`src/rtl/rng_fetch_arbiter_pkg.sv`:
```
// Shared definitions for the random-number fetch arbiter: FSM encoding,
// BCD digit geometry and the digit-range check used on captured samples.
package rng_defs;

  localparam int DIGIT_W = 4;
  localparam int DATA_W  = 16;
  localparam logic [DIGIT_W-1:0] BCD_MAX = 4'd9;

  typedef enum logic [2:0] {
    S_IDLE    = 3'd0,
    S_FETCH   = 3'd1,
    S_WAIT    = 3'd2,
    S_CHECK   = 3'd3,
    S_DELIVER = 3'd4
  } state_t;

  // True when every nibble of the captured word is a legal decimal digit.
  function automatic logic bcd_ok(input logic [DATA_W-1:0] w);
    logic ok;
    ok = 1'b1;
    for (int i = 0; i < DATA_W / DIGIT_W; i++) begin
      if (w[i*DIGIT_W +: DIGIT_W] > BCD_MAX) ok = 1'b0;
    end
    return ok;
  endfunction

endpackage

```
`src/rtl/rng_fetch_arbiter_rr_arbiter.sv`:
```
// Combinational round-robin picker: first active request at or after the
// pointer, wrapping from NUM_REQ-1 back to 0.
module rr_arbiter #(
  parameter int NUM_REQ = 4
) (
  input  logic [NUM_REQ-1:0]         req,
  input  logic [$clog2(NUM_REQ)-1:0] pointer,
  output logic [NUM_REQ-1:0]         grant,
  output logic [$clog2(NUM_REQ)-1:0] grant_idx,
  output logic                       any
);

  localparam int IDX_W = $clog2(NUM_REQ);

  logic [IDX_W-1:0] k;

  always_comb begin
    grant     = '0;
    grant_idx = '0;
    any       = 1'b0;
    k         = '0;
    for (int i = 0; i < NUM_REQ; i++) begin
      k = IDX_W'((int'(pointer) + i) % NUM_REQ);
      if (!any && req[k]) begin
        any       = 1'b1;
        grant[k]  = 1'b1;
        grant_idx = k;
      end
    end
  end

endmodule

```
`src/rtl/rng_fetch_arbiter.sv`:
```
// Shares one random-number core between NUM_REQ requesters: round-robin grant,
// fetch pulse, fixed capture wait, BCD check with bounded refetch, delivery.
module rng_fetch_arbiter
  import rng_defs::*;
#(
  parameter int NUM_REQ   = 4,
  parameter int FETCH_LAT = 2,
  parameter int MAX_RETRY = 1
) (
  input  logic               clk,
  input  logic               rst,
  input  logic [NUM_REQ-1:0] req,
  output logic [NUM_REQ-1:0] ack,
  output logic [DATA_W-1:0]  data_out,
  output logic               data_valid,
  output logic               data_err,
  output logic               busy,
  output logic               rng_fetch,
  input  logic [DIGIT_W-1:0] rng_d1000,
  input  logic [DIGIT_W-1:0] rng_d100,
  input  logic [DIGIT_W-1:0] rng_d10,
  input  logic [DIGIT_W-1:0] rng_d1
);

  localparam int IDX_W   = $clog2(NUM_REQ);
  localparam int CNT_W   = (FETCH_LAT > 1) ? $clog2(FETCH_LAT) : 1;
  localparam int RETRY_W = (MAX_RETRY > 0) ? $clog2(MAX_RETRY + 1) : 1;

  state_t               state_q, state_d;
  logic [IDX_W-1:0]     ptr_q;
  logic [IDX_W-1:0]     grant_idx_q;
  logic [NUM_REQ-1:0]   grant_oh_q;
  logic [CNT_W-1:0]     cnt_q;
  logic [RETRY_W-1:0]   retry_q;
  logic [DATA_W-1:0]    sample_q;

  logic [NUM_REQ-1:0]   arb_grant;
  logic [IDX_W-1:0]     arb_idx;
  logic                 arb_any;
  logic                 sample_ok;
  logic                 retry_left;
  logic                 deliver_now;
  logic                 req_live;

  logic [NUM_REQ-1:0]   ack_d;
  logic                 valid_d;
  logic                 err_d;
  logic                 fetch_d;
  logic                 busy_d;

  rr_arbiter #(
    .NUM_REQ (NUM_REQ)
  ) u_rr (
    .req       (req),
    .pointer   (ptr_q),
    .grant     (arb_grant),
    .grant_idx (arb_idx),
    .any       (arb_any)
  );

  assign sample_ok  = bcd_ok(sample_q);
  assign retry_left = (int'(retry_q) < MAX_RETRY);
  assign req_live   = |(req & grant_oh_q);

  always_ff @(posedge clk or posedge rst) begin
    if (rst) state_q <= S_IDLE;
    else     state_q <= state_d;
  end

  always_comb begin
    state_d = state_q;
    unique case (state_q)
      S_IDLE:    if (arb_any) state_d = S_FETCH;
      S_FETCH:   state_d = S_WAIT;
      S_WAIT:    if (cnt_q == '0) state_d = S_CHECK;
      S_CHECK: begin
        if (sample_ok)       state_d = S_DELIVER;
        else if (retry_left) state_d = S_FETCH;
        else                 state_d = S_DELIVER;
      end
      S_DELIVER: state_d = S_IDLE;
      default:   state_d = S_IDLE;
    endcase
  end

  // Outputs are computed from the upcoming state so they register in step with it.
  always_comb begin
    deliver_now = (state_q == S_CHECK) && (state_d == S_DELIVER);
    valid_d     = deliver_now && req_live;
    ack_d       = valid_d ? grant_oh_q : '0;
    err_d       = valid_d && !sample_ok;
    fetch_d     = (state_d == S_FETCH);
    busy_d      = (state_d != S_IDLE);
  end

  always_ff @(posedge clk or posedge rst) begin
    if (rst) begin
      ack        <= '0;
      data_valid <= 1'b0;
      data_err   <= 1'b0;
      rng_fetch  <= 1'b0;
      busy       <= 1'b0;
      data_out   <= '0;
    end else begin
      ack        <= ack_d;
      data_valid <= valid_d;
      data_err   <= err_d;
      rng_fetch  <= fetch_d;
      busy       <= busy_d;
      if (valid_d) data_out <= sample_q;
    end
  end

  always_ff @(posedge clk or posedge rst) begin
    if (rst) begin
      ptr_q       <= '0;
      grant_idx_q <= '0;
      grant_oh_q  <= '0;
      cnt_q       <= '0;
      retry_q     <= '0;
      sample_q    <= '0;
    end else begin
      unique case (state_q)
        S_IDLE: begin
          if (arb_any) begin
            grant_idx_q <= arb_idx;
            grant_oh_q  <= arb_grant;
          end
        end
        S_FETCH: cnt_q <= CNT_W'(FETCH_LAT - 1);
        S_WAIT: begin
          if (cnt_q != '0) cnt_q <= cnt_q - 1'b1;
          else             sample_q <= {rng_d1000, rng_d100, rng_d10, rng_d1};
        end
        S_CHECK: begin
          if (!sample_ok && retry_left) retry_q <= retry_q + 1'b1;
        end
        S_DELIVER: begin
          ptr_q   <= (grant_idx_q == IDX_W'(NUM_REQ - 1)) ? '0 : grant_idx_q + 1'b1;
          retry_q <= '0;
        end
        default: ;
      endcase
    end
  end

endmodule

```
`config.mk`:
```
export PLATFORM = ihp-sg13g2
export DESIGN_NAME = rng_fetch_arbiter
export DESIGN_NICKNAME = d
export VERILOG_FILES = /design/src/rtl/rng_fetch_arbiter_pkg.sv /design/src/rtl/rng_fetch_arbiter_rr_arbiter.sv /design/src/rtl/rng_fetch_arbiter.sv
export SDC_FILE = /design/constraint.sdc
export NUM_CORES = 1
export LEC_CHECK = 0
export ABC_CLOCK_PERIOD_IN_PS = 2400
export BUFFER_PORTS_ARGS = -buffer_cell sg13g2_buf_1
export CAP_MARGIN = 20
export CORE_MARGIN = 24
export CORE_UTILIZATION = 58
export CTS_CLUSTER_SIZE = 4
export DETAILED_ROUTE_END_ITERATION = 10
export PLACE_DENSITY = 0.95
export SKIP_CTS_REPAIR_TIMING = 1
export SKIP_LAST_GASP = 1
export SLEW_MARGIN = 20
export SYNTH_ARGS = -nofsm -noshare
export SYNTH_HDL_FRONTEND = slang
export SYNTH_HIERARCHICAL = 1
export SYNTH_SLANG_ARGS = --single-unit
```
`constraint.sdc`:
```
create_clock -name clk -period 2.4 [get_ports clk]
set_clock_uncertainty 0.1 [all_clocks]
set_input_delay 0.12 -clock clk [delete_from_list [all_inputs] [get_ports clk]]
set_output_delay 0.12 -clock clk [all_outputs]
set_load 0.05 [all_outputs]
```
==> results of run 1 <==
-- cells in the final DEF, fill, tap and decap left out, drive strengths merged --
cell	instances
and2	1
a221oi	2
dlygate4sd3	16
a21o	4
o21ai	16
nand4	2
dfrbpq	53
mux2	38
and4	1
inv	16
xnor2	2
a21oi	10
nand2b	4
a22oi	2
nand2	5
and3	1
or2	1
nor2	8
buf	67
nor2b	3
nand3	2
nand3b	1
-- final cells by class --
class / instances / area [um^2] / area share [%]
Clock inverter: 3 / 16.33 / 0.3387
Sequential cell: 53 / 2596 / 53.86
Multi-Input combinational cell: 103 / 1321 / 27.40
Timing Repair Buffer: 74 / 684.0 / 14.19
Clock buffer: 9 / 130.6 / 2.710
Inverter: 13 / 72.58 / 1.505
-- per-layer routing --
layer   part of all wire [%]  GRT usage [%]
Metal4                   4.7         0.1315
Metal5                     0              0
Metal3                    43          8.394
Metal2                    52          14.49
-- stage by stage --
stage               power (mW)  setup slack, ns  utilization, %
finish                   3.213           0.8379           72.71
global route             3.351           0.7001           72.71
CTS                      3.199           0.8409           68.77
detailed placement       2.882           0.8657           66.56
global placement         2.832           0.9458           66.56
floorplan                2.646            1.044               -
-- power by group through the flow --
stage	Clock [mW]	Combinational (mW)	Sequential, mW
3_5_place_dp	0	0.956	1.93
4_1_cts	0.325	0.965	1.91
5_1_grt	0.358	1.05	1.94
3_3_place_gp	0	0.928	1.90
2_1_floorplan	0	0.510	2.14
6_report	0.320	0.983	1.91
-- state kept, by name, summed over array words and instances, names as in the netlist --
name and flops:
state_q 3, sample_q 16, data_err 1, data_valid 1, cnt_q 1, rng_fetch 1
data_out 16, busy 1, grant_oh_q 4, grant_idx_q 2, ack 4, ptr_q 2
retry_q 1
-- worst max-delay path, stage by stage, from the launching register on --
cell and delay (ns):
dfrbpq_1 0.21, o21ai_1 0.11, and4_1 0.13, o21ai_1 0.36, buf_1 0.31, mux2_1 0.22
-- logic make-up (layout without fill, tap and decap cells) --
kind of cell / count (synthesis) / count (layout) / synth area share, %
and+or+nand+nor: 29 / 29 / 6.337
buffers and inverters: 19 / 99 / 3.659
DFF: 53 / 53 / 63.86
AOI/OAI and AO/OA: 34 / 34 / 8.432
xor gates and xnor gates: 2 / 2 / 0.7140
muxes: 38 / 38 / 17.00
-- synthesized netlist by cell type, drive strengths merged --
cell type  instances  area share, %
and4               1           0.36
mux2              38             17
xnor2              2           0.71
a221oi             2           0.71
or2                1           0.27
a22oi              2           0.53
nor2               8            1.4
nand2b             4           0.89
buf                6            1.9
nand3b             1           0.31
o21ai             16            3.6
nand4              2           0.54
nand3              2           0.45
dfrbpq            53             64
nand2              5           0.89
a21oi             10            2.4
nor2b              3           0.67
and3               1           0.31
inv               13            1.8
a21o               4            1.2
and2               1           0.22
-- worst paths after layout --
path                            cells past startpoint           from  slack, ns            end
worst max-delay path                                5    sample_q[9]       0.84   data_out[11]
min in group clk                                    4         req[2]       0.16  grant_oh_q[2]
max in group asynchronous                           5            rst       1.38   data_out[11]
worst max register to register                      5    sample_q[9]       0.84   data_out[11]
worst min-delay path                                2            rst       0.10         ack[0]
worst min register to register                      2  grant_oh_q[3]       0.19         ack[3]
==> results by group, run 1 <==
Pwr
  – Gate power share: between 30% and 40%
  – P_sw: around 920 uW
  – Internal Dissipation: around 2.3 mW
  – Max rail drop VDD: 10.43 mV
  – Static Leak: between 150 and 200 nW
  – Sequential fraction of design power: 59.5%
  – P per Cell Area: 666.5 nW/um^2
  – Switching Share: between 20% and 30%
  – Clk network pwr share: 9.9%

Place
  – DP Area: 4413 um^2
  – Post-DP HPWL: between 5 and 6 mm
  – GP Congestion: approximately 0.54
  – PortBufs: 45
  – DP Cell Count: ~230

Clock network
  – Clock Path Buffers: 2
  – CTS clk-pin slew, worst paths: 0.05 ns
  – TritonCTS clock tree: done
  – CTS sink count: between 50 and 60
  – Worst skew pair latency: 0.23 ns
  – Depth of the CTS H-tree: 3
  – Total CTS buffers: 9
  – Clock Root Buffer: buf_4

Worst setup path
  – CP Launch Type: register
  – Worst path required time: 2.41 ns
  – Setup Crit Path Kind: reg2reg
  – Crit end category: register
  – Critical path peak fanout: 8
  – Crit path DAT: around 1.6 ns

Detailed routing
  – Routed Antenna Nets: 0
  – Wl on Metal2: around 3.8 mm
  – Wire length per cell: 28.47 um
  – DRC: 0
  – Vias per cell: between 6 and 7
  – DR iter-0 viols: roughly 120
  – Metal4 wire len: ~340 um
  – Total Wirelength: 7.261 mm
  – First-pass DRT Iterations: 4
  – Metal3 routed WL: 3.118 mm
  – Via count: between 1.5k and 2k

Cells and area
  – Post-route insts no fill: 255
  – Layout cell share with drive strength beyond 1: 5.490%
  – Fin area: 4821 um^2
  – Area Growth Syn to Fin: 18.56%
  – Filler instances: 260
  – Number of diodes: 0
  – Nets: 276

STA
  – Worst-Margin Slew: ~0.46 ns
  – Min Hold Slack: 0.1017 ns
  – Setup TNS: 0 ns
  – RSZ-0062 raised after global routing: false
  – Fin crit period: approximately 1.6 ns
  – Fin. max-slew vios: 0
  – F_max: roughly 0.64 GHz
  – Max-fanout violation count: 0
  – Setup violators final: 0
  – Slew headroom: roughly 80%
  – Period Utilization, post-route: about two thirds
  – Fin. Hold Viols: 0

Logic synthesis
  – FF+latch count, synth: 53
  – Sequential cell area fraction in the yosys report: approximately 64%
  – Synth warnings: 4
  – Syn Area/Cell: around 23 um^2
  – Cell area after synthesis: 4066 um^2
  – Post-Syn Instances: around 180
  – Synth cell types: 27
  – Post-Syn Nets: approximately 200

GRT
  – Gr usage total: 5.575%
  – First-pass GRT wire length: about 11 mm
  – Vias in the first global route: 1571
  – Initial antenna violation count: 0
  – Total global routing overflow: 0
  – Largest net degree at the start of global routing: 9

Floorplan
  – Die width: between 100 and 150 um
  – Row count: 21
  – Ports: 46
  – Number of well taps: 0
  – Die H: about 130 um
  – Initial Utilization: between 60% and 70%
  – Core area: roughly 6600 um^2
  – DIE AREA: between 15000 and 20000 um^2

Job
  – Max-Cap Viols: 0

Outcome
  – Outcome: completed

Worst hold path
  – Hold Crit Class: in2async
Note: power is estimated with default switching activity, not from simulation.
==> run 2: changes to the inputs <==
- ABC_CLOCK_PERIOD_IN_PS: 2400 -> 1290
- CORE_UTILIZATION: 58 -> 49
- PLACE_DENSITY: 0.95 -> 0.89
- clock period: 2.4 -> 1.29 ns (I/O delays scaled with it)
==> run 2 against run 1 <==
Net effect: count of clock-buffer cells in the layout is the same; combinational power grew 90%; design area grew 2.6%; core utilization shrank 10 points; first-iteration DRC count shrank 9.0%; non-clock buffer count grew 12; critical path depth is the same; critical path type unchanged; largest cell class unchanged; highest routed layer is now Metal5.
==> results by group, run 2 (synthesized netlist as in run 1, its figures left out) <==
Place
  – DP Area: 4485 um^2 (was 4413 um^2)
  – GP Congestion: 0.5081 (was 0.5376)
  – DP Cell Count: 236 (was 227)
  – Post-DP HPWL: 5.356 mm (was 5.395 mm)
  – PortBufs: 45 (unchanged)
  – Pre-CTS WS: 0.05322 ns (was 0.8657 ns)

Clock network
  – Total CTS buffers: 9 (unchanged)
  – TritonCTS clock tree: done (unchanged)
  – Depth of the CTS H-tree: 3 (unchanged)
  – Worst skew pair latency: 0.23 ns (about the same)
  – Clock Path Buffers: 2 (unchanged)
  – CTS sink count: 53 (unchanged)
  – CTS clk-pin slew, worst paths: 0.05 ns (about the same)
  – Clock Root Buffer: buf_4 (unchanged)

Pwr
  – Max rail drop VDD: 8.495 mV (was 10.43 mV)
  – Static Leak: 217.5 nW (was 151.0 nW)
  – Total power: 5.985 mW (was 3.213 mW)
  – P per Cell Area: 1210 nW/um^2 (was 666.5 nW/um^2)

Detailed routing
  – Total Wirelength: 6.922 mm (was 7.261 mm)
  – DRC: 0 (unchanged)
  – Vias per cell: 5.921 (was 6.318)
  – Wire length per cell: 25.93 um (was 28.47 um)
  – First-pass DRT Iterations: 4 (unchanged)
  – Routed Antenna Nets: 0 (unchanged)
  – Via count: 1581 (was 1611)
  – DR iter-0 viols: 111 (was 122)

Worst setup path
  – Critical path destination: data_out[5] (was data_out[11])
  – Crit end category: register (unchanged)
  – Worst path required time: 1.30 ns (was 2.41 ns)
  – Top Family by Delay on Critical Path: compound AO/OA/AOI/OAI gates (unchanged)
  – Reg2reg setup slack: 0.08 ns (was 0.84 ns)
  – Reg2Reg Depth: 5 (unchanged)
  – Critical path peak fanout: 7 (was 8)
  – Crit path top cell by count: o21ai_1 (unchanged)
  – Setup Crit Path Kind: reg2reg (unchanged)
  – CP Launch Type: register (unchanged)
  – CP max stage cell: dfrbpq_1 (was o21ai_1)
  – Reg2reg end: data_out[5] (was data_out[11])
  – Max stage delay on crit path: 0.21 ns (was 0.36 ns)
  – CP Cell Sequence: o21ai_1 > and4_1 > o21ai_1 > buf_4 > mux2_2 (was o21ai_1 > and4_1 > o21ai_1 > buf_1 > mux2_1)
  – Critical path buffers and inverters: 1 (unchanged)
  – Setup crit start: sample_q[1] (was sample_q[9])
  – Reg2reg start: sample_q[1] (was sample_q[9])
  – Critical path depth: 5 (unchanged)
  – Crit path DAT: 1.22 ns (was 1.57 ns)

Job
  – Max-Cap Viols: 0 (unchanged)

STA
  – Max-fanout violation count: 0 (unchanged)
  – Post-route setup slack: 0.08355 ns (was 0.8379 ns)
  – Fin crit period: 1.206 ns (was 1.562 ns)
  – Setup TNS: 0 ns (unchanged)
  – Fin. max-slew vios: 0 (unchanged)
  – Min Hold Slack: 0.1005 ns (was 0.1017 ns)
  – Fin. Hold Viols: 0 (unchanged)
  – Setup violators final: 0 (unchanged)
  – F_max: 0.8289 GHz (was 0.6402 GHz)
  – Worst-Margin Slew: 0.2395 ns (was 0.4621 ns)
  – Period Utilization, post-route: 93.52% (was 65.09%)
  – Slew headroom: 90.45% (was 81.57%)

Floorplan
  – Row count: 23 (was 21)
  – Initial Utilization: 51.55% (was 61.33%)
  – Die width: 139.1 um (was 131.7 um)
  – DIE AREA: 19350 um^2 (was 17350 um^2)
  – Die H: 139.1 um (was 131.7 um)
  – Ports: 46 (unchanged)
  – Core area: 7887 um^2 (was 6630 um^2)
  – Number of well taps: 0 (unchanged)

Cells and area
  – Fin area: 4946 um^2 (was 4821 um^2)
  – Fin util: 62.71% (was 72.71%)
  – Area Growth Syn to Fin: 21.64% (was 18.56%)
  – Biggest regs: data_out (16), sample_q (16) (unchanged)
  – Nets: 288 (was 276)
  – Post-route insts no fill: 267 (was 255)
  – Layout cell share with drive strength beyond 1: 7.865% (was 5.490%)
  – Commonest non-fill, non-tap cell in the layout: buf_1 (unchanged)
  – Number of diodes: 0 (unchanged)
  – Most frequent cells in the layout: 63 x buf_1, 52 x dfrbpq_1, 37 x mux2_1 (was 57 x buf_1, 53 x dfrbpq_1, 37 x mux2_1)

GRT
  – Gr usage total: 4.915% (was 5.575%)
  – First-pass GRT wire length: 10.30 mm (was 10.53 mm)
  – Largest net degree at the start of global routing: 9 (unchanged)
  – Total global routing overflow: 0 (unchanged)
  – Vias in the first global route: 1596 (was 1571)
  – Initial antenna violation count: 0 (unchanged)

Worst hold path
  – Hold Path Origin: req[2]
  – Hold Crit Class: in2reg (was in2async)

Outcome
  – Outcome: completed (unchanged)
## run 2: cell types whose count changed in the layout (fill, tap and decap cells not counted)
cell | previous run | this run
dfrbpq_2 | 0 | 1
inv_1 | 15 | 14
dlygate4sd3_1 | 16 | 17
buf_2 | 1 | 3
buf_1 | 57 | 63
buf_4 | 9 | 12
dfrbpq_1 | 53 | 52
inv_2 | 1 | 2
## run 2: tightest hold or removal path: stages
cell	delay, ns
buf_1	0.11
inv_1	0.07
a21oi_1	0.04
mux2_1	0.11
## run 2: worst min-delay path by stage
stage,to,depth (start not counted)
floorplan,sample_q[0],1
global placement,sample_q[14],2
detailed placement,sample_q[2],2
CTS,sample_q[2],2
global route,grant_oh_q[2],4
finish,grant_oh_q[2],4
## run 2: cell type report
| class | instances | area (um^2) |
|---|---|---|
| flip-flops and latches | 53 | 2598 |
| fillers | 378 | 2941 |
| clock inverters | 3 | 16.33 |
| inverters | 13 | 74.39 |
| multi-input cells | 103 | 1321 |
| clock buffers | 9 | 130.6 |
| repair buffers | 86 | 805.6 |
## run 2: where the power goes
group	total, mW	internal (mW)	switching, mW
combinational	1.87	0.821	1.05
clock	0.594	0.264	0.330
sequential	3.52	3.23	0.289
## run 2: routing by layer
layer   vias to the layer above  track usage, %  wire (um)  part of all wire (%)
Metal1                      833               -          -                     -
Metal2                      710           12.20       3548                    51
Metal3                       35           7.933       3208                    46
Metal4                        3               0        151                   2.2
Metal5                        -               0         13                  0.19
==> run 3: changes to the inputs <==
- BUFFER_PORTS_ARGS: -buffer_cell sg13g2_buf_1 -> -buffer_cell sg13g2_buf_2
- GPL_TIMING_DRIVEN: unset -> 0
==> run 3 against run 2 <==
Net effect: register-to-register slack got worse by 0.07 ns; combinational power increased by 7%; design area increased by 3.0%; sequential share of layout area decreased by 1.1 points; power increased by 3.3%; final cell count increased by 0.75%; hold slack lost 0.041 ns; setup slack got worse by 0.067 ns; via count barely moved; critical path depth is 1 higher; largest cell class unchanged.
==> results by group, run 3 (synthesized netlist as in run 1, its figures left out) <==
Cells and area
  – Most frequent cells in the layout: 47 x buf_2, 40 x dfrbpq_1, 37 x mux2_1 (was 63 x buf_1, 52 x dfrbpq_1, 37 x mux2_1)
  – Area Growth Syn to Fin: 25.30% (was 21.64%)
  – Fin area: 5095 um^2 (was 4946 um^2)
  – Filler instances: 379 (was 378)
  – Multi-input combinational cell area: 1321 um^2 (unchanged)
  – Number of diodes: 0 (unchanged)
  – Biggest regs: data_out (16), sample_q (16) (unchanged)
  – Layout cell share with drive strength beyond 1: 29.37% (was 7.865%)
  – Commonest non-fill, non-tap cell in the layout: buf_2 (was buf_1)
  – Nets: 290 (was 288)
  – FF/Latch Area: 2620 um^2 (was 2598 um^2)
  – Fin util: 64.60% (was 62.71%)

Job
  – Max-Cap Viols: 0 (unchanged)

Clock network
  – Total CTS buffers: 9 (unchanged)
  – CTS sink count: 53 (unchanged)
  – TritonCTS clock tree: done (unchanged)
  – Worst skew pair latency: 0.23 ns (about the same)
  – CTS clk-pin slew, worst paths: 0.05 ns (about the same)
  – Depth of the CTS H-tree: 3 (unchanged)
  – Clock Root Buffer: buf_4 (unchanged)
  – Clock Path Buffers: 2 (unchanged)

Worst setup path
  – Setup Crit Path Kind: reg2reg (unchanged)
  – Critical path buffers and inverters: 2 (was 1)
  – Reg2reg end: data_out[1] (was data_out[5])
  – Crit end category: register (unchanged)
  – CP Cell Sequence: o21ai_1 > and4_1 > o21ai_1 > buf_4 > buf_8 > mux2_1 (was o21ai_1 > and4_1 > o21ai_1 > buf_4 > mux2_2)
  – Critical path peak fanout: 8 (was 7)
  – CP Launch Type: register (unchanged)
  – Reg2reg setup slack: 0.02 ns (was 0.08 ns)
  – Max stage delay on crit path: 0.20 ns (was 0.21 ns)
  – Top Family by Delay on Critical Path: compound AO/OA/AOI/OAI gates (unchanged)
  – Worst path required time: 1.31 ns (was 1.30 ns)
  – Crit path DAT: 1.29 ns (was 1.22 ns)
  – CP max stage cell: dfrbpq_2 (was dfrbpq_1)
  – Crit path top cell by count: o21ai_1 (unchanged)
  – Reg2reg start: sample_q[5] (was sample_q[1])
  – Reg2Reg Depth: 6 (was 5)

GRT
  – GRT Metal4 Usage: 0% (unchanged)
  – Gr busiest metal: Metal2 (unchanged)
  – Largest net degree at the start of global routing: 9 (unchanged)
  – First-pass GRT wire length: 10.79 mm (was 10.30 mm)
  – Vias in the first global route: 1572 (was 1596)
  – Initial antenna violation count: 0 (unchanged)
  – Gr usage total: 5.070% (was 4.915%)
  – Total global routing overflow: 0 (unchanged)
  – Global routing usage on Metal2: 12.25% (was 12.20%)
  – Grt Metal3 use: 8.443% (was 7.933%)

Floorplan
  – Die width: 139.1 um (unchanged)
  – Initial Utilization: 51.55% (unchanged)
  – Ports: 46 (unchanged)
  – Row count: 23 (unchanged)
  – Number of well taps: 0 (unchanged)
  – Core area: 7887 um^2 (unchanged)
  – Die H: 139.1 um (unchanged)
  – DIE AREA: 19350 um^2 (unchanged)

STA
  – Slew headroom: 90.33% (was 90.45%)
  – F_max: 0.7850 GHz (was 0.8289 GHz)
  – Fin crit period: 1.274 ns (was 1.206 ns)
  – Post-route setup slack: 0.01609 ns (was 0.08355 ns)
  – RSZ-0062 raised after global routing: true
  – Fin. max-slew vios: 0 (unchanged)
  – Setup violators final: 0 (unchanged)
  – Worst-Margin Slew: 0.2424 ns (was 0.2395 ns)
  – Fin. Hold Viols: 0 (unchanged)
  – Max-fanout violation count: 0 (unchanged)
  – Period Utilization, post-route: 98.75% (was 93.52%)

Place
  – Post-DP HPWL: 5.497 mm (was 5.356 mm)
  – GP Congestion: 0.5119 (was 0.5081)
  – DP Area: 4578 um^2 (was 4485 um^2)
  – Pre-CTS WS: -0.1589 ns (was 0.05322 ns)
  – PortBufs: 45 (unchanged)

Detailed routing
  – Via count: 1582 (was 1581)
  – Metal4 wire len: 119 um (was 151 um)
  – Total Wirelength: 7.488 mm (was 6.922 mm)
  – Metal3 routed WL: 3.360 mm (was 3.208 mm)
  – Wire length per cell: 27.84 um (was 25.93 um)
  – Wl on Metal2: 4.008 mm (was 3.548 mm)
  – Vias per cell: 5.881 (was 5.921)
  – First-pass DRT Iterations: 4 (unchanged)
  – DRC: 0 (unchanged)
  – Routed Antenna Nets: 0 (unchanged)
  – DR iter-0 viols: 92 (was 111)

Worst hold path
  – Hold Crit Class: in2reg (unchanged)
  – Hold depth: 4 (unchanged)
  – Worst Hold End: grant_oh_q[2] (unchanged)
  – Hold Path Origin: req[2] (unchanged)

Pwr
  – P per Cell Area: 1213 nW/um^2 (was 1210 nW/um^2)
  – Sequential fraction of design power: 57.9% (was 58.8%)
  – Gate power share: 32.3% (was 31.2%)
  – Clk network pwr share: 9.8% (was 9.9%)
  – Total power: 6.180 mW (was 5.985 mW)
  – Internal Dissipation: 4.460 mW (was 4.317 mW)
  – Switching Share: 27.83% (was 27.87%)
  – P_sw: 1.720 mW (was 1.668 mW)
  – Static Leak: 212.2 nW (was 217.5 nW)
  – Max rail drop VDD: 7.972 mV (was 8.495 mV)

Outcome
  – Outcome: completed (unchanged)
-- run 3: cell count changes in the layout (fill, tap and decap cells not counted), sizes merged --
cell,before,now
dlygate4sd3,17,16
buf,78,81
-- run 3: cell type report --
cell class / instances / area share, %
clock inverters: 3 / 0.3205
clock buffers: 9 / 2.564
flip-flops and latches: 53 / 51.42
plain buffers: 5 / 1.353
multi-input cells: 103 / 25.93
inverters: 13 / 1.460
repair buffers: 83 / 16.95
-- run 3: layer usage --
| layer | share of wire (%) | vias up |
|---|---|---|
| Metal1 | - | 837 |
| Metal4 | 1.6 | 0 |
| Metal5 | 0 | - |
| Metal3 | 45 | 30 |
| Metal2 | 54 | 715 |
-- run 3: worst max path at each step --
stage	from	cells past startpoint	endpoint	slack (ns)
after floorplan	state_q[0]	5	data_out[0]	0.20
after global placement	state_q[0]	5	data_out[1]	0.07
after detailed placement	sample_q[1]	6	data_out[13]	-0.16
after CTS	state_q[0]	6	data_out[1]	-0.18
after global routing	sample_q[2]	6	data_out[1]	-0.03
final	sample_q[5]	6	data_out[1]	0.02
-- run 3: metrics by stage --
step / hold slack (ns) / cells / TNS (ns)
3_3_place_gp: 0.1568 / 220 / 0
6_report: 0.05978 / 269 / 0
3_5_place_dp: 0.1586 / 234 / -2.939
4_1_cts: -0.09269 / 246 / -3.393
5_1_grt: 0.04541 / 269 / -0.1608
2_1_floorplan: 0.09581 / 175 / 0
-- run 3: power groups by stage --
stage | combinational, mW | sequential (mW) | clock, mW
floorplan | 0.949 | 3.97 | 0
global placement | 1.81 | 3.55 | 0
detailed placement | 1.92 | 3.57 | 0
CTS | 1.91 | 3.55 | 0.616
global route | 2.14 | 3.65 | 0.678
finish | 2.00 | 3.58 | 0.603
-- run 3: tightest hold or removal path, stage by stage --
cell	delay, ns
buf_2	0.09
inv_1	0.06
a21oi_1	0.04
mux2_1	0.10
